`src/rtl/modn_event_pkg.sv`:
```
// ----------------------------------------------------------------------------
// modn_event_pkg
//   Shared definitions for the modulo-N event counter.
//   - MODE_WRAP / MODE_SAT : values for the SATURATE parameter
//   - count_max(width)     : largest count value representable in 'width' bits
//   Optional feature macro used by this block: MODN_EVENT_IRQ_EN
// ----------------------------------------------------------------------------
package modn_event_pkg;

  localparam int MODE_WRAP = 0;  // count wraps 2**WIDTH-1 -> 0
  localparam int MODE_SAT  = 1;  // count holds at 2**WIDTH-1

  // Valid for width < 32.
  function automatic logic [31:0] count_max(input int width);
    return (32'd1 << width) - 32'd1;
  endfunction

endpackage

```
`src/rtl/modn_event_counter_if.sv`:
```
// ----------------------------------------------------------------------------
// modn_event_counter_if
//   Groups the event/divisor/status signals of modn_event_counter.
//   master : event source + status consumer (drives ain_i, div_i, div_load_i,
//            irq_clr_i; observes hit_o, count_o, ovf_o, irq_o)
//   slave  : the counter itself
//   count_o packs channel 0 in the least significant WIDTH bits.
// ----------------------------------------------------------------------------
interface modn_event_counter_if #(
  parameter int NCH   = 4,
  parameter int WIDTH = 8
);
  logic [NCH-1:0]       ain_i;
  logic [WIDTH-1:0]     div_i;
  logic                 div_load_i;
  logic [NCH-1:0]       irq_clr_i;
  logic [NCH-1:0]       hit_o;
  logic [NCH*WIDTH-1:0] count_o;
  logic [NCH-1:0]       ovf_o;
  logic [NCH-1:0]       irq_o;

  modport master (
    output ain_i, div_i, div_load_i, irq_clr_i,
    input  hit_o, count_o, ovf_o, irq_o
  );

  modport slave (
    input  ain_i, div_i, div_load_i, irq_clr_i,
    output hit_o, count_o, ovf_o, irq_o
  );
endinterface

```
`src/rtl/modn_event_chan.sv`:
```
// ----------------------------------------------------------------------------
// modn_event_chan
//   One counter channel: modulo-div_q residue, event count, sticky overflow,
//   optional sticky irq, and the combinational (Mealy) hit output.
//   Ports:
//     clk, reset   clock, synchronous active-high reset
//     ain          event strobe (one event per high cycle)
//     div_load     clears residue/count/ovf, drops this cycle's event
//     div_q        current divisor (0 disables the detector)
//     irq_clr      clears irq (a coincident hit wins)
//     hit          event completes a multiple of div_q (combinational)
//     count        registered event count
//     ovf          sticky wrap/saturation flag
//     irq          sticky hit flag; tied 0 unless MODN_EVENT_IRQ_EN is defined
// ----------------------------------------------------------------------------
module modn_event_chan
  import modn_event_pkg::*;
#(
  parameter int WIDTH    = 8,
  parameter int SATURATE = MODE_WRAP
) (
  input  logic             clk,
  input  logic             reset,
  input  logic             ain,
  input  logic             div_load,
  input  logic [WIDTH-1:0] div_q,
  input  logic             irq_clr,
  output logic             hit,
  output logic [WIDTH-1:0] count,
  output logic             ovf,
  output logic             irq
);

  localparam logic [WIDTH-1:0] CNT_MAX = WIDTH'(count_max(WIDTH));

  logic [WIDTH-1:0] residue;
  logic             det_en;
  logic             last;

  // NOTE: purely combinational with every term fully specified, so no latch
  // can be inferred; hit is the Mealy output and is deliberately not a flop.
  assign det_en = (div_q != '0);
  assign last   = (residue == div_q - WIDTH'(1));
  assign hit    = ain & ~reset & ~div_load & det_en & last;

  // NOTE: state uses non-blocking assignments so every flop samples the
  // pre-edge values regardless of statement order.
  always_ff @(posedge clk) begin
    if (reset || div_load) begin
      residue <= '0;
      count   <= '0;
      ovf     <= 1'b0;
    end else if (ain) begin
      // Residue keeps tracking even when the count is saturated.
      residue <= (!det_en || last) ? '0 : residue + WIDTH'(1);
      if (count == CNT_MAX) begin
        ovf <= 1'b1;
        if (SATURATE == MODE_SAT) count <= CNT_MAX;
        else                      count <= '0;
      end else begin
        count <= count + WIDTH'(1);
      end
    end
  end

`ifdef MODN_EVENT_IRQ_EN
  // Load does not touch irq; a new hit beats a same-cycle clear.
  always_ff @(posedge clk) begin
    if (reset)        irq <= 1'b0;
    else if (hit)     irq <= 1'b1;
    else if (irq_clr) irq <= 1'b0;
  end
`else
  logic irq_clr_unused;
  assign irq_clr_unused = irq_clr;
  assign irq            = 1'b0;
`endif

endmodule

```
`src/rtl/modn_event_counter.sv`:
```
// ----------------------------------------------------------------------------
// modn_event_counter
//   Multi-channel event counter with a runtime-programmable modulo-N Mealy
//   detector. Holds the shared divisor register and instantiates one
//   modn_event_chan per channel.
//   Ports:
//     clk    clock, all state on rising edge
//     reset  synchronous, active-high; has priority over div_load_i
//     bus    modn_event_counter_if.slave:
//              ain_i, div_i, div_load_i, irq_clr_i (in)
//              hit_o, count_o (ch0 in LSBs), ovf_o, irq_o (out)
//   Optional feature macro: MODN_EVENT_IRQ_EN (sticky irq_o per channel).
// ----------------------------------------------------------------------------
module modn_event_counter
  import modn_event_pkg::*;
#(
  parameter int NCH         = 4,
  parameter int WIDTH       = 8,
  parameter int DIV_DEFAULT = 3,
  parameter int SATURATE    = MODE_WRAP
) (
  input  logic              clk,
  input  logic              reset,
  modn_event_counter_if.slave bus
);

  logic [WIDTH-1:0]     div_q;
  logic [NCH-1:0]       hit;
  logic [NCH-1:0]       ovf;
  logic [NCH-1:0]       irq;
  logic [NCH*WIDTH-1:0] count;

  always_ff @(posedge clk) begin
    if (reset)               div_q <= WIDTH'(DIV_DEFAULT);
    else if (bus.div_load_i) div_q <= bus.div_i;
  end

  for (genvar g = 0; g < NCH; g++) begin : g_chan
    modn_event_chan #(
      .WIDTH    (WIDTH),
      .SATURATE (SATURATE)
    ) u_chan (
      .clk      (clk),
      .reset    (reset),
      .ain      (bus.ain_i[g]),
      .div_load (bus.div_load_i),
      .div_q    (div_q),
      .irq_clr  (bus.irq_clr_i[g]),
      .hit      (hit[g]),
      .count    (count[g*WIDTH +: WIDTH]),
      .ovf      (ovf[g]),
      .irq      (irq[g])
    );
  end

  assign bus.hit_o   = hit;
  assign bus.count_o = count;
  assign bus.ovf_o   = ovf;
  assign bus.irq_o   = irq;

endmodule

```
`src/flat_wrapper.sv`:
```
// flat-port wrapper written by rule: the top's interface ports become plain ports
module modn_event_counter_flat import modn_event_pkg::*;
#(
  parameter int NCH         = 4,
  parameter int WIDTH       = 8,
  parameter int DIV_DEFAULT = 3,
  parameter int SATURATE    = MODE_WRAP
)
  (clk, reset, bus_ain_i, bus_div_i, bus_div_load_i, bus_irq_clr_i, bus_hit_o, bus_count_o, bus_ovf_o, bus_irq_o);
  modn_event_counter_if #(.NCH(NCH), .WIDTH(WIDTH)) bus_i ();
  input  logic clk;
  input  logic reset;
  input wire logic [$bits(bus_i.ain_i)-1:0] bus_ain_i;
  input wire logic [$bits(bus_i.div_i)-1:0] bus_div_i;
  input wire logic [$bits(bus_i.div_load_i)-1:0] bus_div_load_i;
  input wire logic [$bits(bus_i.irq_clr_i)-1:0] bus_irq_clr_i;
  output wire logic [$bits(bus_i.hit_o)-1:0] bus_hit_o;
  output wire logic [$bits(bus_i.count_o)-1:0] bus_count_o;
  output wire logic [$bits(bus_i.ovf_o)-1:0] bus_ovf_o;
  output wire logic [$bits(bus_i.irq_o)-1:0] bus_irq_o;
  assign bus_i.ain_i = bus_ain_i;
  assign bus_i.div_i = bus_div_i;
  assign bus_i.div_load_i = bus_div_load_i;
  assign bus_i.irq_clr_i = bus_irq_clr_i;
  assign bus_hit_o = bus_i.hit_o;
  assign bus_count_o = bus_i.count_o;
  assign bus_ovf_o = bus_i.ovf_o;
  assign bus_irq_o = bus_i.irq_o;
  modn_event_counter #(.NCH(NCH), .WIDTH(WIDTH), .DIV_DEFAULT(DIV_DEFAULT), .SATURATE(SATURATE)) u_core (.clk(clk), .reset(reset), .bus(bus_i));
endmodule
```
`config.mk`:
```
export PLATFORM = asap7
export DESIGN_NAME = modn_event_counter_flat
export DESIGN_NICKNAME = d
export VERILOG_FILES = /design/src/rtl/modn_event_pkg.sv /design/src/rtl/modn_event_counter_if.sv /design/src/rtl/modn_event_chan.sv /design/src/rtl/modn_event_counter.sv /design/src/flat_wrapper.sv
export SDC_FILE = /design/constraint.sdc
export NUM_CORES = 1
export LEC_CHECK = 0
export BUFFER_PORTS_ARGS = -buffer_cell BUFx2_ASAP7_75t_R
export CORE_MARGIN = 2
export CORE_UTILIZATION = 30
export CORNER = TC
export DETAILED_ROUTE_END_ITERATION = 16
export PLACE_DENSITY_LB_ADDON = 0.08
export SYNTH_ARGS = -nofsm -noshare
export SYNTH_HDL_FRONTEND = slang
export SYNTH_SLANG_ARGS = --single-unit
```
`constraint.sdc`:
```
# times in ps, capacitances in fF
create_clock -name clk -period 345 [get_ports clk]
set_input_delay 34.5 -clock clk [delete_from_list [all_inputs] [get_ports clk]]
set_output_delay 34.5 -clock clk [all_outputs]
set_load 10 [all_outputs]
```
`asap7_excerpts/config.mk`:
```
# Some lines of asap7/config.mk
# The design's config.mk overrides what is set with ?=.
export DONT_USE_CELLS          = *x1p*_ASAP7* *xp*_ASAP7*
export DONT_USE_CELLS          += SDF* ICG*
export IO_PLACER_H             ?= M4
export IO_PLACER_V             ?= M5
export MIN_ROUTING_LAYER       ?= M2
export MIN_CLK_ROUTING_LAYER   ?= M4
export MAX_ROUTING_LAYER       ?= M7
```
`asap7_excerpts/tech.lef`:
```
# Some lines of asap7/lef/asap7_tech_1x_201209.lef
LAYER M2
  TYPE ROUTING ;
  DIRECTION HORIZONTAL ;
  WIDTH 0.018 ;
  PITCH 0.045 0.036 ;
END M2
LAYER M3
  TYPE ROUTING ;
  DIRECTION VERTICAL ;
  PITCH 0.036 ;
  WIDTH 0.018 ;
END M3
LAYER M4
  TYPE ROUTING ;
  DIRECTION HORIZONTAL ;
  PITCH 0.048 ;
  WIDTH 0.024 ;
END M4
LAYER M5
  TYPE ROUTING ;
  DIRECTION VERTICAL ;
  PITCH 0.048 ;
  WIDTH 0.024 ;
END M5
LAYER M6
  TYPE ROUTING ;
  DIRECTION HORIZONTAL ;
  PITCH 0.064 ;
  WIDTH 0.032 ;
END M6
LAYER M7
  TYPE ROUTING ;
  DIRECTION VERTICAL ;
  PITCH 0.064 ;
  WIDTH 0.032 ;
  TYPE ROUTING ;
  DIRECTION VERTICAL ;
END M7
# Some lines of asap7/lef/asap7sc7p5t_28_R_1x_220121a.lef
SITE asap7sc7p5t
  CLASS CORE ;
  SIZE 0.054 BY 0.270 ;
END asap7sc7p5t
```
`asap7_excerpts/setRC.tcl`:
```
# Some lines of asap7/setRC.tcl
# Resistance in kohm and capacitance in fF, per um of wire. Final timing uses extracted values instead.
set_layer_rc -layer M2 -resistance 4.62311E-02 -capacitance 1.84542E-01
set_layer_rc -layer M3 -resistance 3.63251E-02 -capacitance 1.53955E-01
set_layer_rc -layer M4 -resistance 2.03083E-02 -capacitance 1.89434E-01
set_layer_rc -layer M5 -resistance 1.93005E-02 -capacitance 1.71593E-01
set_layer_rc -layer M6 -resistance 1.18619E-02 -capacitance 1.76146E-01
set_layer_rc -layer M7 -resistance 1.25311E-02 -capacitance 1.47030E-01
set_wire_rc -signal -resistance 3.23151E-02 -capacitance 1.73323E-01
set_wire_rc -clock -resistance 5.13971E-02 -capacitance 1.44549E-01
```
`asap7_excerpts/cells.lib`:
```
/* An excerpt, not the whole library; the values are those that the flow read. It holds, for a
   selection of cell families, the type with the most instances after synthesis of the first run. It
   also covers part of the worst setup path after layout of the first run. Delay tables are given
   for some arcs of that path, cut to the rows and columns near its slews and loads. Of an arc's
   conditions, only those that set its delay on the path are kept. The other tables are samples, cut
   to their first index points. All files have the units and conditions of the first. Everything
   else is left out. */
/* asap7/lib/NLDM/asap7sc7p5t_INVBUF_RVT_TT_nldm_220122.lib.gz */
library (asap7sc7p5t_INVBUF_RVT_TT_nldm_211120) {
  delay_model : table_lookup;
  capacitive_load_unit (1,ff);
  leakage_power_unit : "1pW";
  time_unit : "1ps";
  voltage_unit : "1V";
  nom_temperature : 25;
  nom_voltage : 0.7;
  operating_conditions (PVT_0P7V_25C) {
    process : 1;
    temperature : 25;
    voltage : 0.7;
  }
  lu_table_template (delay_template_7x7_x1) {
    variable_1 : input_net_transition;
    variable_2 : total_output_net_capacitance;
  }
  cell (BUFx3_ASAP7_75t_R) {
    area : 0.08748;
    pin (Y) {
      direction : output;
      function : "A";
      timing () {
        related_pin : "A";
        timing_sense : positive_unate;
        timing_type : combinational;
        cell_fall (delay_template_7x7_x1) {
          index_1 ("10, 20, 40");
          index_2 ("1.44, 2.88");
          values ( \
            "18.3329, 20.5664", \
            "22.0225, 24.2364", \
            "28.2286, 30.5576" \
          );
        }
      }
    }
    pin (A) {
      direction : input;
      capacitance : 0.62959;
    }
  }
  cell (INVx1_ASAP7_75t_R) {
    area : 0.04374;
    leakage_power () {
      value : 51.1588;
    }
    pin (Y) {
      direction : output;
      function : "!A";
    }
    pin (A) {
      direction : input;
      capacitance : 0.619928;
    }
  }
}
/* asap7/lib/NLDM/asap7sc7p5t_SEQ_RVT_TT_nldm_220123.lib */
library (asap7sc7p5t_SEQ_RVT_TT_nldm_220123) {
  lu_table_template (delay_template_7x7) {
    variable_1 : input_net_transition;
    variable_2 : total_output_net_capacitance;
  }
  power_lut_template (passive_power_template_7x1) {
    variable_1 : input_transition_time;
  }
  cell (DFFHQNx1_ASAP7_75t_R) {
    area : 0.2916;
    leakage_power () {
      value : 229.737;
    }
    pin (QN) {
      direction : output;
      function : "IQN";
      timing () {
        related_pin : "CLK";
        timing_sense : non_unate;
        timing_type : rising_edge;
        cell_rise (delay_template_7x7) {
          index_1 ("20, 40, 80");
          index_2 ("2.88, 5.76");
          values ( \
            "64.6866, 77.9935", \
            "70.0953, 83.3979", \
            "77.5282, 90.8352" \
          );
        }
      }
    }
    pin (CLK) {
      direction : input;
      capacitance : 0.474736;
      internal_power () {
        when : "(!D * !QN)";
        fall_power (passive_power_template_7x1) {
          index_1 ("5, 10");
          values ( \
            "0.573837, 0.570405" \
          );
        }
      }
    }
    pin (D) {
      direction : input;
      capacitance : 0.558822;
    }
    ff (IQN,IQNN) {
      clocked_on : "CLK";
      next_state : "!D";
    }
  }
}
/* asap7/lib/NLDM/asap7sc7p5t_SIMPLE_RVT_TT_nldm_211120.lib.gz */
library (asap7sc7p5t_SIMPLE_RVT_TT_nldm_211120) {
  lu_table_template (delay_template_7x7_x1) {
    variable_1 : input_net_transition;
    variable_2 : total_output_net_capacitance;
  }
  cell (AND3x1_ASAP7_75t_R) {
    area : 0.08748;
    leakage_power () {
      value : 100.76;
    }
    pin (Y) {
      direction : output;
      function : "(A * B * C)";
    }
    pin (A) {
      direction : input;
      capacitance : 0.589755;
    }
    pin (B) {
      direction : input;
      capacitance : 0.553015;
    }
    pin (C) {
      direction : input;
      capacitance : 0.55229;
    }
  }
  cell (AND4x1_ASAP7_75t_R) {
    area : 0.10206;
    pin (Y) {
      direction : output;
      function : "(A * B * C * D)";
      timing () {
        related_pin : "A";
        timing_sense : positive_unate;
        timing_type : combinational;
        cell_rise (delay_template_7x7_x1) {
          index_1 ("5, 10, 20");
          index_2 ("1.44, 2.88");
          values ( \
            "30.5538, 37.5555", \
            "31.7214, 38.6715", \
            "34.3027, 41.2806" \
          );
        }
      }
    }
    pin (A) {
      direction : input;
      capacitance : 0.59462;
    }
    pin (B) {
      direction : input;
      capacitance : 0.552521;
    }
    pin (C) {
      direction : input;
      capacitance : 0.549304;
    }
    pin (D) {
      direction : input;
      capacitance : 0.567779;
    }
  }
  cell (NOR2x1_ASAP7_75t_R) {
    area : 0.08748;
    pin (Y) {
      direction : output;
      function : "(!A * !B)";
      timing () {
        related_pin : "B";
        timing_sense : negative_unate;
        timing_type : combinational;
        cell_rise (delay_template_7x7_x1) {
          index_1 ("20, 40");
          index_2 ("1.44, 2.88");
          values ( \
            "15.8252, 21.623", \
            "20.4139, 27.8606" \
          );
        }
      }
    }
    pin (A) {
      direction : input;
      capacitance : 1.00136;
    }
    pin (B) {
      direction : input;
      capacitance : 1.01718;
    }
  }
  cell (OR5x1_ASAP7_75t_R) {
    area : 0.11664;
    pin (Y) {
      direction : output;
      function : "(A) + (B) + (C) + (D) + (E)";
      timing () {
        related_pin : "C";
        timing_sense : positive_unate;
        timing_type : combinational;
        cell_fall (delay_template_7x7_x1) {
          index_1 ("5, 10");
          index_2 ("1.44, 2.88");
          values ( \
            "47.5751, 54.8242", \
            "48.6544, 55.9246" \
          );
        }
      }
    }
    pin (A) {
      direction : input;
      capacitance : 0.516661;
    }
    pin (B) {
      direction : input;
      capacitance : 0.469667;
    }
    pin (C) {
      direction : input;
      capacitance : 0.468006;
    }
    pin (D) {
      direction : input;
      capacitance : 0.468636;
    }
    pin (E) {
      direction : input;
      capacitance : 0.505944;
    }
  }
  cell (XNOR2x2_ASAP7_75t_R) {
    area : 0.16038;
    pin (Y) {
      direction : output;
      function : "(A * B) + (!A * !B)";
      timing () {
        related_pin : "B";
        timing_sense : positive_unate;
        timing_type : combinational;
        when : "A";
        cell_fall (delay_template_7x7_x1) {
          index_1 ("5, 10, 20, 40");
          index_2 ("1.44, 2.88, 5.76");
          values ( \
            "26.1563, 29.7694, 35.6911", \
            "27.3931, 31.0147, 36.94", \
            "29.8218, 33.4497, 39.3716", \
            "34.4441, 38.0622, 43.961" \
          );
        }
      }
      timing () {
        related_pin : "B";
        timing_sense : negative_unate;
        timing_type : combinational;
        when : "!A";
        cell_fall (delay_template_7x7_x1) {
          index_1 ("5, 10, 20, 40");
          index_2 ("1.44, 2.88, 5.76, 11.52");
          values ( \
            "34.1295, 37.7838, 43.7251, 54.0229", \
            "35.6131, 39.2336, 45.1802, 55.4651", \
            "38.2382, 41.883, 47.8217, 58.1077", \
            "42.1618, 45.8018, 51.7357, 62.0223" \
          );
        }
      }
    }
    pin (A) {
      direction : input;
      capacitance : 0.972655;
    }
    pin (B) {
      direction : input;
      capacitance : 0.940348;
    }
  }
}
```
# --- Yosys cells after proc, flatten, opt, wreduce, memory -nomap -nowiden ---
# Cells that the tools add are included.
word_totals:
  regBits: 76
  in_bits: 19
  output_inout_bits: 44
  elab_cells: 67
classes:
  n_addsub: 9
  eq_ne: 8
  mux: 8
  n_bitwise: 18
  reduce_logical: 11
ops:
  columns: ["op", "count"]
  rows:
  - ["8-bit by 1-bit adder with 8-bit output (second input constant)", 8]
  - ["8-bit 2-to-1 mux", 8]
  - ["8-bit equality test", 4]
  - ["8-bit equality test (second input constant)", 4]
  - ["1-bit AND", 16]
  - ["2-bit AND reduction", 4]
  - ["8-bit nonzero test", 1]
  - ["8-bit by 1-bit subtractor with 8-bit output (second input constant)", 1]
  - ["1-bit logical OR", 5]
  - ["1-bit NOT", 2]
  - ["1-bit zero test", 1]

# --- Depth between registers and ports, before layout ---
# Gate-level depths: netlist of the first run.
logic_depth:
  word_depth: 5
  ltp_mapped: 10
  mapped_depth_nobuf: 6

# --- Modules after synthesis ---
# From an unflattened synthesis of the first run, not the netlist that was laid out.
unflattened:
  hier_cells: 517
  area_unflattened_um2: 65.275
by_module_without_submodules:
  columns: ["module", "instances", "cells_per_inst", "area_per_inst_um2"]
  rows:
  - ["modn_event_chan", 4, 120, 15.105]
  - ["modn_event_counter", 1, 37, 4.855]

# --- Worst setup path before layout of the first run ---
# No wires, ideal clock.
synth_path:
  kind: "flip-flop to output port"
  start: "register u_core.div_q[2]"
  end: "output port bus_hit_o[3]"
  t_arrival_ps: 326.3
  path_slack_ps: -15.8
  path_stages_with_launch: 10
  path_cell_list: "DFFHQNx1 -> AND3x1 -> BUFx6f -> NAND2x1 -> NAND2x1 -> XNOR2x2 -> OR5x1 -> BUFx3 -> NOR2x1 -> BUFx2"
synth_between:
  elab_chain_cells: 3
  elab_cells_between_ends: 5
  cone_classes: "add/sub (1); eq/ne (1); bitwise (2); reduce/logical (1)"
synth_rtl:
  columns: ["element", "line_no", "rtl"]
  rows:
  - ["start, declared", "modn_event_counter.sv:27", "logic [WIDTH-1:0] div_q;"]
  - ["start signal, assigned", "modn_event_counter.sv:34", "if (reset) div_q <= WIDTH'(DIV_DEFAULT);"]
  - ["start signal, assigned", "modn_event_counter.sv:35", "else if (bus.div_load_i) div_q <= bus.div_i;"]
  - ["8-bit by 1-bit subtractor with 8-bit output or 8-bit nonzero test (tied branches)", "modn_event_chan.sv:43, modn_event_chan.sv:42", null]
  - ["8-bit equality test or 1-bit AND (tied branches)", "modn_event_chan.sv:43, modn_event_chan.sv:44", null]
  - ["1-bit AND *", "modn_event_chan.sv:44", "assign hit = ain & ~reset & ~div_load & det_en & last;"]
  - ["end, declared", "flat_wrapper.sv:17", "output wire logic [$bits(bus_i.hit_o)-1:0] bus_hit_o;"]
# Mark *: on every way between the ends. The rest lies on a longest branch, timed or not.

# --- Worst setup path after layout of the first run ---
layout_path:
  start: "register u_core.div_q[0]"
  end: "output port bus_hit_o[3]"
# The elaborated chain is that of the path after synthesis.

# --- The excerpt's cells in the synthesized netlist of the first run ---
synth_cell_usage:
  columns: ["cell_type", "count", "total_area_um2"]
  rows:
  - ["DFFHQNx1", 76, 22.162]
  - ["INVx1", 56, 2.449]
  - ["AND3x1", 40, 3.499]
  - ["XNOR2x2", 28, 4.491]
  - ["NOR2x1", 10, 0.875]
  - ["OR5x1", 7, 0.816]
  - ["AND4x1", 3, 0.306]
  - ["BUFx3", 2, 0.175]
  - ["other types (29)", 241, 25.355]
  - ["all cells", 463, 60.128]

# --- Cell delays on the worst setup path of the routed design of the first run ---
# Extracted parasitics: loads include the wires, and delays are computed at the effective capacitance, not at the whole load.
layout_path_start:
  kind: "flip-flop to output port"
  launch_clk_at_ps: 63.5
layout_arcs:
  columns: ["cell_type", "arc", "edges", "input_wire_delay_ps", "input_transition_ps", "load_cap_fF", "arc_delay_ps", "out_arrival_ps"]
  rows:
  - ["DFFHQNx1", "CLK -> QN", "rise -> rise", 0.0, 24.3, 3.64, 69.1, 132.6]
  - ["BUFx6f", "A -> Y", "rise -> rise", 0.6, 44.6, 4.30, 26.6, 159.8]
  - ["AND4x1", "A -> Y", "rise -> rise", 0.4, 12.1, 1.67, 33.3, 193.5]
  - ["XNOR2x2", "B -> Y", "rise -> fall", 0.1, 23.4, 2.96, 42.5, 236.2]
  - ["BUFx3", "A -> Y", "fall -> fall", 0.5, 17.6, 0.99, 20.4, 257.0]
  - ["XNOR2x2", "B -> Y", "fall -> fall", 0.1, 7.1, 0.54, 24.4, 281.6]
  - ["OR5x1", "C -> Y", "fall -> fall", 0.0, 9.1, 1.93, 50.8, 332.5]
  - ["NOR2x1", "B -> Y", "fall -> rise", 0.2, 25.7, 1.51, 17.4, 350.1]
  - ["BUFx6f", "A -> Y", "rise -> rise", 0.2, 21.5, 10.28, 25.0, 375.3]
layout_path_end:
  t_arrival_ps: 377.0
  t_required_ps: 310.5
  path_slack_ps: -66.5

==> results of run 1 <==
[through the flow]
| stage | setup TNS, ps | hold WS, ps |
|---|---|---|
| after detailed placement | -19.48 | 54.29 |
| final | -250.3 | 10.71 |
| after global placement | -17.12 | 53.77 |
| after global routing | -309.0 | 5.900 |
| after CTS | -264.5 | 6.929 |
| after floorplan | -4.613 | 40.23 |
[logic make-up after synthesis]
group	Yosys count	share of synthesized area
DFF	76	0.3686
other	1	0.0007274
AOI/OAI and AO/OA	65	0.1215
xor gates and xnor gates	45	0.1208
buffers and inverters	83	0.08196
and+or+nand+nor	193	0.3065
[worst max path at each step]
stage	from	endpoint	slack (ps)	depth (start not counted)
floorplan	u_core.div_q[4]	bus_hit_o[3]	-5	9
global placement	u_core.div_q[0]	bus_hit_o[1]	-7	8
detailed placement	u_core.div_q[0]	bus_hit_o[1]	-7	8
CTS	u_core.div_q[0]	bus_hit_o[2]	-71	8
global route	u_core.div_q[0]	bus_hit_o[2]	-80	8
finish	u_core.div_q[0]	bus_hit_o[3]	-66	8
[metal layers]
metal	share of wire	routed length, µm	global-route usage
M5	0.030	39	0.01701
M6	0	0	0
M3	0.45	581	0.08861
M7	0	0	0
M2	0.43	550	0.1063
M4	0.089	115	0.02360
[power by group through the flow]
stage                     Combinational (W)  Clock [W]  Sequential (W)
final                             0.0000779   0.000234        0.000267
after global routing              0.0000816   0.000248        0.000267
after CTS                         0.0000773   0.000239        0.000267
after detailed placement          0.0000736          0        0.000278
after global placement            0.0000733          0        0.000278
after floorplan                   0.0000551          0        0.000278
[Yosys cell counts, types with 2 or more instances]
master / count / share of area
AND2x2: 18 / 0.026
AND3x1: 40 / 0.058
AND3x2: 9 / 0.015
AND4x1: 3 / 0.0051
AND4x2: 11 / 0.021
AO21x1: 12 / 0.017
AO221x1: 3 / 0.0073
AOI21x1: 7 / 0.014
BUFx2: 18 / 0.022
BUFx3: 2 / 0.0029
BUFx6f: 6 / 0.015
DFFHQNx1: 76 / 0.37
INVx1: 56 / 0.041
NAND2x1: 36 / 0.052
NAND3x1: 2 / 0.0053
NOR2x1: 10 / 0.015
NOR2x2: 2 / 0.0048
NOR3x1: 2 / 0.0053
OA211x2: 7 / 0.014
OA21x2: 15 / 0.025
OAI21x1: 15 / 0.029
OAI22x1: 2 / 0.0048
OR2x2: 15 / 0.022
OR3x1: 28 / 0.041
OR4x1: 8 / 0.014
OR5x1: 7 / 0.014
XNOR2x1: 3 / 0.0087
XNOR2x2: 28 / 0.075
XOR2x2: 14 / 0.037
[area by class of cell]
cell class	count	area share
Tap cell	102	0.04082
Tie cell	4	0.002401
Multi-Input combinational cell	303	0.4550
Sequential cell	76	0.3043
Timing Repair Buffer	110	0.1299
Inverter	56	0.03381
Clock buffer	16	0.03381
[state kept, by name, summed over array words and instances, names as in the netlist]
register                      flops
u_core.g_chan.u_chan.ovf          4
u_core.div_q                      8
u_core.g_chan.u_chan.count       32
u_core.g_chan.u_chan.residue     32
[repair_timing]
item | 4_1_cts | 5_1_grt
setup endpoints to repair | 4 | 4
pin swaps | 6 | 6
hold buffers | 11 | 0
endpoints found under the hold margin | 12 | 0
gates resized for setup | 16 | 3
setup buffers | 2 | 4
[critical path, delay by kind of cell, from the launching register on]
| family | cells | cell delay, ps |
|---|---|---|
| buffers and inverters | 3 | 72 |
| DFF | 1 | 69 |
| and+or+nand+nor | 3 | 102 |
| xor gates and xnor gates | 2 | 67 |
==> results.md, run 1 <==
* CP Max Fanout at 4
* CP Capture Type: output port
* First DRT Iteration DRCs at 84
* Share of layout cells above drive strength 1 at 0.4478
* Hold depth at 4
* Status: complete, but fails checks
* Hold Startpoint: bus_ain_i[1]
* Placer congestion estimate at 0.5281
* Clock Power Share at 0.405
* Combinational power share at 0.135
* Sw Ratio at 0.2393
* Most common cell after layout, fill and taps aside: DFFHQNx1
* Required @ worst endpoint at 311 ps
* Maxcap violations at 0
* Crit path largest cell delay at 69 ps
* Async SR Flop Fraction at 0
* Inserted Clock Buffers at 9
* Peak VDD IR at 2207 µV
* Tightest Pin Transition at 126.1 ps
* Skew-Pair Late Insertion Delay at 64 ps
* Post-Place Cells at 634
* Starting Density at 0.3098
* Hold EP: u_core.g_chan[1].u_chan.count[0]
* FF+latch count, synth at 76
* Total power at 0.0005789 W
* Worst setup SP type: register
* Switch Pwr at 0.0001385 W
* Clock buffer depth at 2
* Global-route wire length before repair at 2000 µm
* Largest net degree at the start of global routing at 18
* Reg-to-reg endpoint: u_core.g_chan[1].u_chan.residue[1]
* Internal power at 0.0004403 W
* Gr ovfl total at 0
* Hold WC Path Type: in2reg
* Drt via density at 6.253
* Final Worst Setup Slack at -66.45 ps
* # clock sinks at 76
* Cell area after synthesis at 60.13 µm²
* RSZ-0062 raised after global routing: yes
* Wirelength per Cell at 1.928 µm
* DRC viols at 0
* Dpl ws at -7.102 ps
* Fillers at 961
* Area Growth Syn to Fin at 21.19%
* CTS HTree Levels at 3
* TritonRoute pass-1 iters at 2
* Num ports at 63
* Crit Path Category: reg2out
* Minimum clock period at 411.5 ps
* Synth unique cells at 37
* Fmax at 2430 MHz
* Full die area at 329.7 µm²
* Main flop type after synthesis: DFFHQNx1
* Seq/Total Area, Yosys at 0.3686
* Failing checks: setup timing
* Die Ht at 18.16 µm
* Synth warnings at 1
* Final Core Density at 0.3755
* Layout Skew at 3.903 ps
* Worst-path clk slew at 24 ps
* ANT nets after route at 0
* Crit path cell chain: BUFx6f > AND4x1 > XNOR2x2 > BUFx3 > XNOR2x2 > OR5x1 > NOR2x1 > BUFx6f
* Final Non-Filler Cells at 667
* Sequential cell area at 22.18 µm²
* R2r worst-path depth at 9
* Core Area at 194.1 µm²
* RR Startpoint: u_core.div_q[0]
* Cell Pwr Density at 7944 nW/µm²
* Root buffer cell: BUFx4
* Tcrit/Tclk final at 1.193
* Final net count at 579
* Detailed placement HPWL at 1005 µm
* Multi-input combinational cell area at 33.15 µm²
* Routed vias at 4,171
* Critical-path top delay cell: DFFHQNx1
* CTS tree: done
* Most frequent cells in the layout: DFFHQNx1, BUFx2, INVx1
* Post-route cell area at 72.87 µm²
* Slew HR at 0.6061
* Port bufs at 54
* GRT Util Overall at 0.04800
* Fin. Hold Viols at 0
* ANT cells at 0
* Pins Over Slew Limit at 0
* Placement Cell Area at 68.53 µm²
* Vias in the first global route at 3,914
* Syn Inst Count at 463
* Worst Path Arrival at 377 ps
* Final wirelength at 1286 µm
* Seq pwr share at 0.461
* Die X at 18.16 µm
* Syn Area/Cell at 0.1299 µm²
* Setup violators final at 4
* Std cell rows at 51
* Worst R2R Setup Slack at 9 ps
* P_leak at 72.36 nW
(Power assumes the default switching activity.)
==> inputs of run 2 (changes only) <==
--- a/config.mk
+++ b/config.mk
@@ -11,6 +11,7 @@
 export CORNER = TC
 export DETAILED_ROUTE_END_ITERATION = 16
 export PLACE_DENSITY_LB_ADDON = 0.08
+export REMOVE_ABC_BUFFERS = 1
 export SYNTH_ARGS = -nofsm -noshare
 export SYNTH_HDL_FRONTEND = slang
 export SYNTH_SLANG_ARGS = --single-unit
==> results.md, run 2 (synthesis results as in run 1) <==
* Status: complete, but fails checks
* Failing checks: setup timing
* Crit path max-delay family: simple AND/OR/NAND/NOR gates
* Fillers at 935 (-2.7%)
* Most common cell after layout, fill and taps aside: DFFHQNx1
* Worst R2R Setup Slack at 17 ps (+8 ps)
* Die Ht at 18.16 µm (unchanged)
* Worst Path Arrival at 380 ps (+3 ps)
* Final wirelength at 1227 µm (-4.6%)
* Post-Place Cells at 632 (-0.32%)
* Skew-Pair Late Insertion Delay at 65 ps (about the same)
* Slew HR at 0.6044 (-0.001638)
* Critical-path top delay cell: DFFHQNx1
* Final Worst Setup Slack at -69.15 ps (-2.695 ps)
* Placer congestion estimate at 0.5328 (+0.89%)
* Root buffer cell: BUFx4
* Dpl ws at -20.02 ps (-12.92 ps)
* Clock buffer depth at 2 (unchanged)
* Std cell rows at 51 (unchanged)
* Num ports at 63 (unchanged)
* Final net count at 576 (-0.52%)
* Hold WC Path Type: in2reg
* Port bufs at 54 (unchanged)
* GRT Util Overall at 0.04669 (-0.001301)
* CP Capture Type: output port
* First DRT Iteration DRCs at 82 (-2.4%)
* Drt via density at 6.127 (-2.0%)
* Global-route wire length before repair at 1965 µm (-1.8%)
* TritonRoute pass-1 iters at 3 (+1)
* Die X at 18.16 µm (unchanged)
* Inserted Clock Buffers at 9 (unchanged)
* Tcrit/Tclk final at 1.200 (+0.007810)
* Tightest Pin Transition at 126.6 ps (+0.5240 ps)
* Maxcap violations at 0 (unchanged)
* Crit path cell chain: BUFx3 > AND4x1 > XNOR2x2 > OR3x1 > OA211x2 > OR3x1 > NOR2x1 > BUFx6f
* Crit Path Category: reg2out
* Fmax at 2415 MHz (-0.65%)
* Pins Over Slew Limit at 0 (unchanged)
* CTS HTree Levels at 3 (unchanged)
* DRC viols at 0 (unchanged)
* P_leak at 69.20 nW (-4.4%)
* Required @ worst endpoint at 311 ps (about the same)
* Worst setup SP type: register
* ANT cells at 0 (unchanged)
* Crit path buffers/inverters at 2 (-1)
* Fin. Hold Viols at 0 (unchanged)
* Setup violators final at 4 (unchanged)
* Peak VDD IR at 1723 µV (-22%)
* Wirelength per Cell at 1.851 µm (-4.0%)
* Layout Skew at 4.299 ps (+0.3961 ps)
* Starting Density at 0.3098 (unchanged)
* Core Area at 194.1 µm² (unchanged)
* Most frequent cells in the layout: DFFHQNx1, BUFx2, INVx1
* Largest net degree at the start of global routing at 17 (-1)
* Crit path largest cell delay at 69 ps (about the same)
* Detailed placement HPWL at 969.7 µm (-3.5%)
* CP Max Fanout at 5 (+1)
* Final Non-Filler Cells at 663 (-0.60%)
* # clock sinks at 76 (unchanged)
* Cell mode on critical path: OR3x1
* Final Core Density at 0.3670 (-0.008489)
* Minimum clock period at 414.1 ps (+2.695 ps)
* Total power at 0.0005076 W (-12%)
* Full die area at 329.7 µm² (unchanged)
* ANT nets after route at 0 (unchanged)
* Vias in the first global route at 3,913 (-0.026%)
* Post-Route Setup TNS at -260.0 ps (-9.710 ps)
* Area Growth Syn to Fin at 18.45%
* Share of layout cells above drive strength 1 at 0.4385 (-0.009285)
* Cell Pwr Density at 7127 nW/µm² (-10%)
* Worst-path clk slew at 25 ps (about the same)
* CTS tree: done
* Top Registers: u_core.g_chan.u_chan.count (32), u_core.g_chan.u_chan.residue (32), u_core.div_q (8)
* Routed vias at 4,062 (-2.6%)
* RSZ-0062 raised after global routing: yes
* Gr ovfl total at 0 (unchanged)
[run 2: worst min-delay path: cells and delay by family]
kind | cells | cell delay, ps
buffers and inverters | 2 | 32
AND/OR/NAND/NOR | 2 | 23
[run 2: where the power goes]
| group | internal, W | switching, W | total, W |
|---|---|---|---|
| clock network | 0.0000713 | 0.0000938 | 0.000165 |
| registers | 0.000263 | 0.00000352 | 0.000266 |
| logic | 0.0000370 | 0.0000390 | 0.0000761 |
[run 2: path summary, 6_finish.rpt]
path         cells after the start                                  to                        start
min reg2reg                      1         u_core.g_chan[1].u_chan.ovf  u_core.g_chan[1].u_chan.ovf
min                              4    u_core.g_chan[1].u_chan.count[0]                 bus_ain_i[1]
max reg2reg                      8  u_core.g_chan[1].u_chan.residue[6]              u_core.div_q[0]
max                              8                        bus_hit_o[2]              u_core.div_q[0]
[run 2: cell type report]
type                    instances  area (µm²)  share of cell area
inverters                      56       2.449             0.03439
tie cells                       4      0.1750            0.002456
repair buffers                107       8.879              0.1247
clock inverters                 3      0.2479            0.003480
multi-input cells             303       33.02              0.4637
clock buffers                  12       1.312             0.01842
well taps                     102       2.974             0.04176
flip-flops and latches         76       22.16              0.3112
[run 2: what timing repair did]
action	CTS	global route
resized for setup	14	0
endpoints found under the hold margin	12	0
setup buffers	3	2
hold buffers	11	0
cloned	0	0
endpoints found under the setup margin	4	4
pin swaps	7	3
[run 2: per-stage QoR]
stage / cell area (µm²) / hold WS [ps]
floorplan: 57.78 / 40.23
global placement: 68.10 / 53.83
detailed placement: 68.10 / 54.28
CTS: 71.05 / 6.361
global route: 71.22 / 3.924
finish: 71.22 / 9.996
[run 2: routing by layer]
layer	global-route usage	wire length, µm	vias up
M1	-	-	1725
M2	0.1066	549	2164
M3	0.08541	549	140
M4	0.02599	97	33
M5	0.01084	30	0
M6	0	0	0
M7	0	0	-
==> inputs of run 3 (changes only) <==
--- a/config.mk
+++ b/config.mk
@@ -5,11 +5,11 @@
 export SDC_FILE = /design/constraint.sdc
 export NUM_CORES = 1
 export LEC_CHECK = 0
-export BUFFER_PORTS_ARGS = -buffer_cell BUFx2_ASAP7_75t_R
 export CORE_MARGIN = 2
 export CORE_UTILIZATION = 30
 export CORNER = TC
 export DETAILED_ROUTE_END_ITERATION = 16
+export DONT_BUFFER_PORTS = 1
 export PLACE_DENSITY_LB_ADDON = 0.08
 export REMOVE_ABC_BUFFERS = 1
 export SYNTH_ARGS = -nofsm -noshare
==> results.md, run 3 (synthesis results as in run 1) <==
* Drt via density at 6.325 (+3.2%)
* Wire length on M4 at 99 µm (+2.1%)
* Die X at 18.16 µm (unchanged)
* Num ports at 63 (unchanged)
* Minimum clock period at 405.0 ps (-9.116 ps)
* DRC viols at 0 (unchanged)
* Skew-Pair Late Insertion Delay at 65 ps (about the same)
* Top Layer Used: M5
* Final Worst Setup Slack at -60.03 ps (+9.116 ps)
* Post-route cell area at 69.53 µm² (-2.4%)
* Core Area at 194.1 µm² (unchanged)
* Final wirelength at 1226 µm (about the same)
* Layout Skew at 4.193 ps (-0.1059 ps)
* Worst setup SP type: register
* First DRT Iteration DRCs at 79 (-3.7%)
* Pins Over Slew Limit at 0 (unchanged)
* Fmax at 2469 MHz (+2.3%)
* Tcrit/Tclk final at 1.174 (-0.02642)
* Clock buffer depth at 2 (unchanged)
* Most common cell after layout, fill and taps aside: DFFHQNx1
* Peak VDD IR at 2710 µV (+57%)
* Area Growth Syn to Fin at 15.64%
* Hold WC Path Type: in2reg
* Status: complete, but fails checks
* Gr ovfl total at 0 (unchanged)
* ANT cells at 0 (unchanged)
* RSZ-0062 raised after global routing: yes
* Maxcap violations at 0 (unchanged)
* Fillers at 960 (+2.7%)
* Required @ worst endpoint at 311 ps (about the same)
* # clock sinks at 76 (unchanged)
* Post-Route Setup TNS at -230.8 ps (+29.17 ps)
* Vias in the first global route at 3,782 (-3.3%)
* Wirelength per Cell at 1.952 µm (+5.5%)
* Worst-path clk slew at 25 ps (about the same)
* Full die area at 329.7 µm² (unchanged)
* Cell Pwr Density at 7820 nW/µm² (+9.7%)
* Global-route wire length before repair at 1934 µm (-1.6%)
* Inserted Clock Buffers at 9 (unchanged)
* GRT Util Overall at 0.04633 (-0.0003619)
* Tightest Pin Transition at 127.0 ps (+0.4427 ps)
* Starting Density at 0.3098 (unchanged)
* Placement Cell Area at 64.02 µm² (-6.0%)
* CTS tree: done
* Worst Path Arrival at 371 ps (-9 ps)
* Setup violators final at 4 (unchanged)
* Top Registers: u_core.g_chan.u_chan.count (32), u_core.g_chan.u_chan.residue (32), u_core.div_q (8)
* ANT nets after route at 0 (unchanged)
* Final net count at 540 (-6.3%)
* Failing checks: setup timing
* Most frequent cells in the layout: DFFHQNx1, INVx1, AND3x1
* WL M2 at 552 µm (+0.55%)
* Die Ht at 18.16 µm (unchanged)
* Largest net degree at the start of global routing at 37 (+20)
* CP Max Fanout at 7 (+2)
* CTS HTree Levels at 3 (unchanged)
* CP Capture Type: output port
* DR WL M3 at 530 µm (-3.5%)
* Crit Path Category: reg2out
* Routed vias at 3,972 (-2.2%)
* Placer congestion estimate at 0.5323 (about the same)
* Std cell rows at 51 (unchanged)
* Final Core Density at 0.3583 (-0.008715)
* Root buffer cell: BUFx4
* Share of layout cells above drive strength 1 at 0.4030 (-0.03546)
* Slew HR at 0.6031 (-0.001383)
* Port bufs at 0 (-100%)
* Fin. Hold Viols at 0 (unchanged)
* P_leak at 66.37 nW (-4.1%)
* Detailed placement HPWL at 932.8 µm (-3.8%)
* TritonRoute pass-1 iters at 3 (unchanged)
[run 3: cell count changes in the layout (fill, tap and decap cells not counted), sizes merged]
cell,change
BUF,-35
[run 3: worst paths after layout]
kind,startpoint,cells after the start,endpoint,slack (ps)
hold reg to reg,u_core.g_chan[1].u_chan.ovf,1,u_core.g_chan[1].u_chan.ovf,53
setup reg to reg,u_core.div_q[1],9,u_core.g_chan[3].u_chan.residue[0],27
hold / removal,bus_ain_i[1],3,u_core.g_chan[1].u_chan.count[0],3
setup / recovery,u_core.div_q[1],9,bus_hit_o[3],-60
[run 3: per-layer routing]
layer / GRT usage / vias up
M5: 0.01417 / 0
M7: 0 / -
M4: 0.02503 / 41
M6: 0 / 0
M3: 0.08349 / 151
M2: 0.1050 / 2131
M1: - / 1649
[run 3: timing repair]
item / CTS / global route
setup buffers: 12 / 0
hold endpoints to repair: 28 / 1
resized for setup: 9 / 0
hold buffers: 26 / 1
setup endpoints to repair: 4 / 4
pin swaps: 6 / 10
[run 3: stage by stage]
step,total power [W],setup WS [ps],cells,hold WS (ps)
after floorplan,0.0003280,-62.75,439,40.23
after CTS,0.0005492,-67.93,627,0.02781
after global routing,0.0005616,-77.00,628,0.8673
final,0.0005437,-60.03,628,2.930
after detailed placement,0.0003436,0.1504,573,41.32
after global placement,0.0003433,0.7540,573,41.60
[run 3: cell type report]
| type | count | area (µm²) | share of cell area |
|---|---|---|---|
| clock inverters | 3 | 0.2916 | 0.004194 |
| tie cells | 4 | 0.1750 | 0.002516 |
| clock buffers | 13 | 1.750 | 0.02516 |
| repair buffers | 71 | 6.517 | 0.09373 |
| inverters | 56 | 2.449 | 0.03523 |
| well taps | 102 | 2.974 | 0.04278 |
| multi-input cells | 303 | 33.21 | 0.4777 |
| flip-flops and latches | 76 | 22.16 | 0.3187 |
[run 3: critical path: stages (launching register included)]
cell      delay (ps)
DFFHQNx1          60
BUFx6f            27
BUFx6f            19
XOR2x2            34
AND3x1            27
OAI22x1           12
OR4x1             38
OR5x1             46
NOR2x1            16
BUFx6f            25
[run 3: where the power goes]
part	switching, W	internal [W]
Sequential	0.00000340	0.000263
Clock	0.0000992	0.000101
Combinational	0.0000396	0.0000377
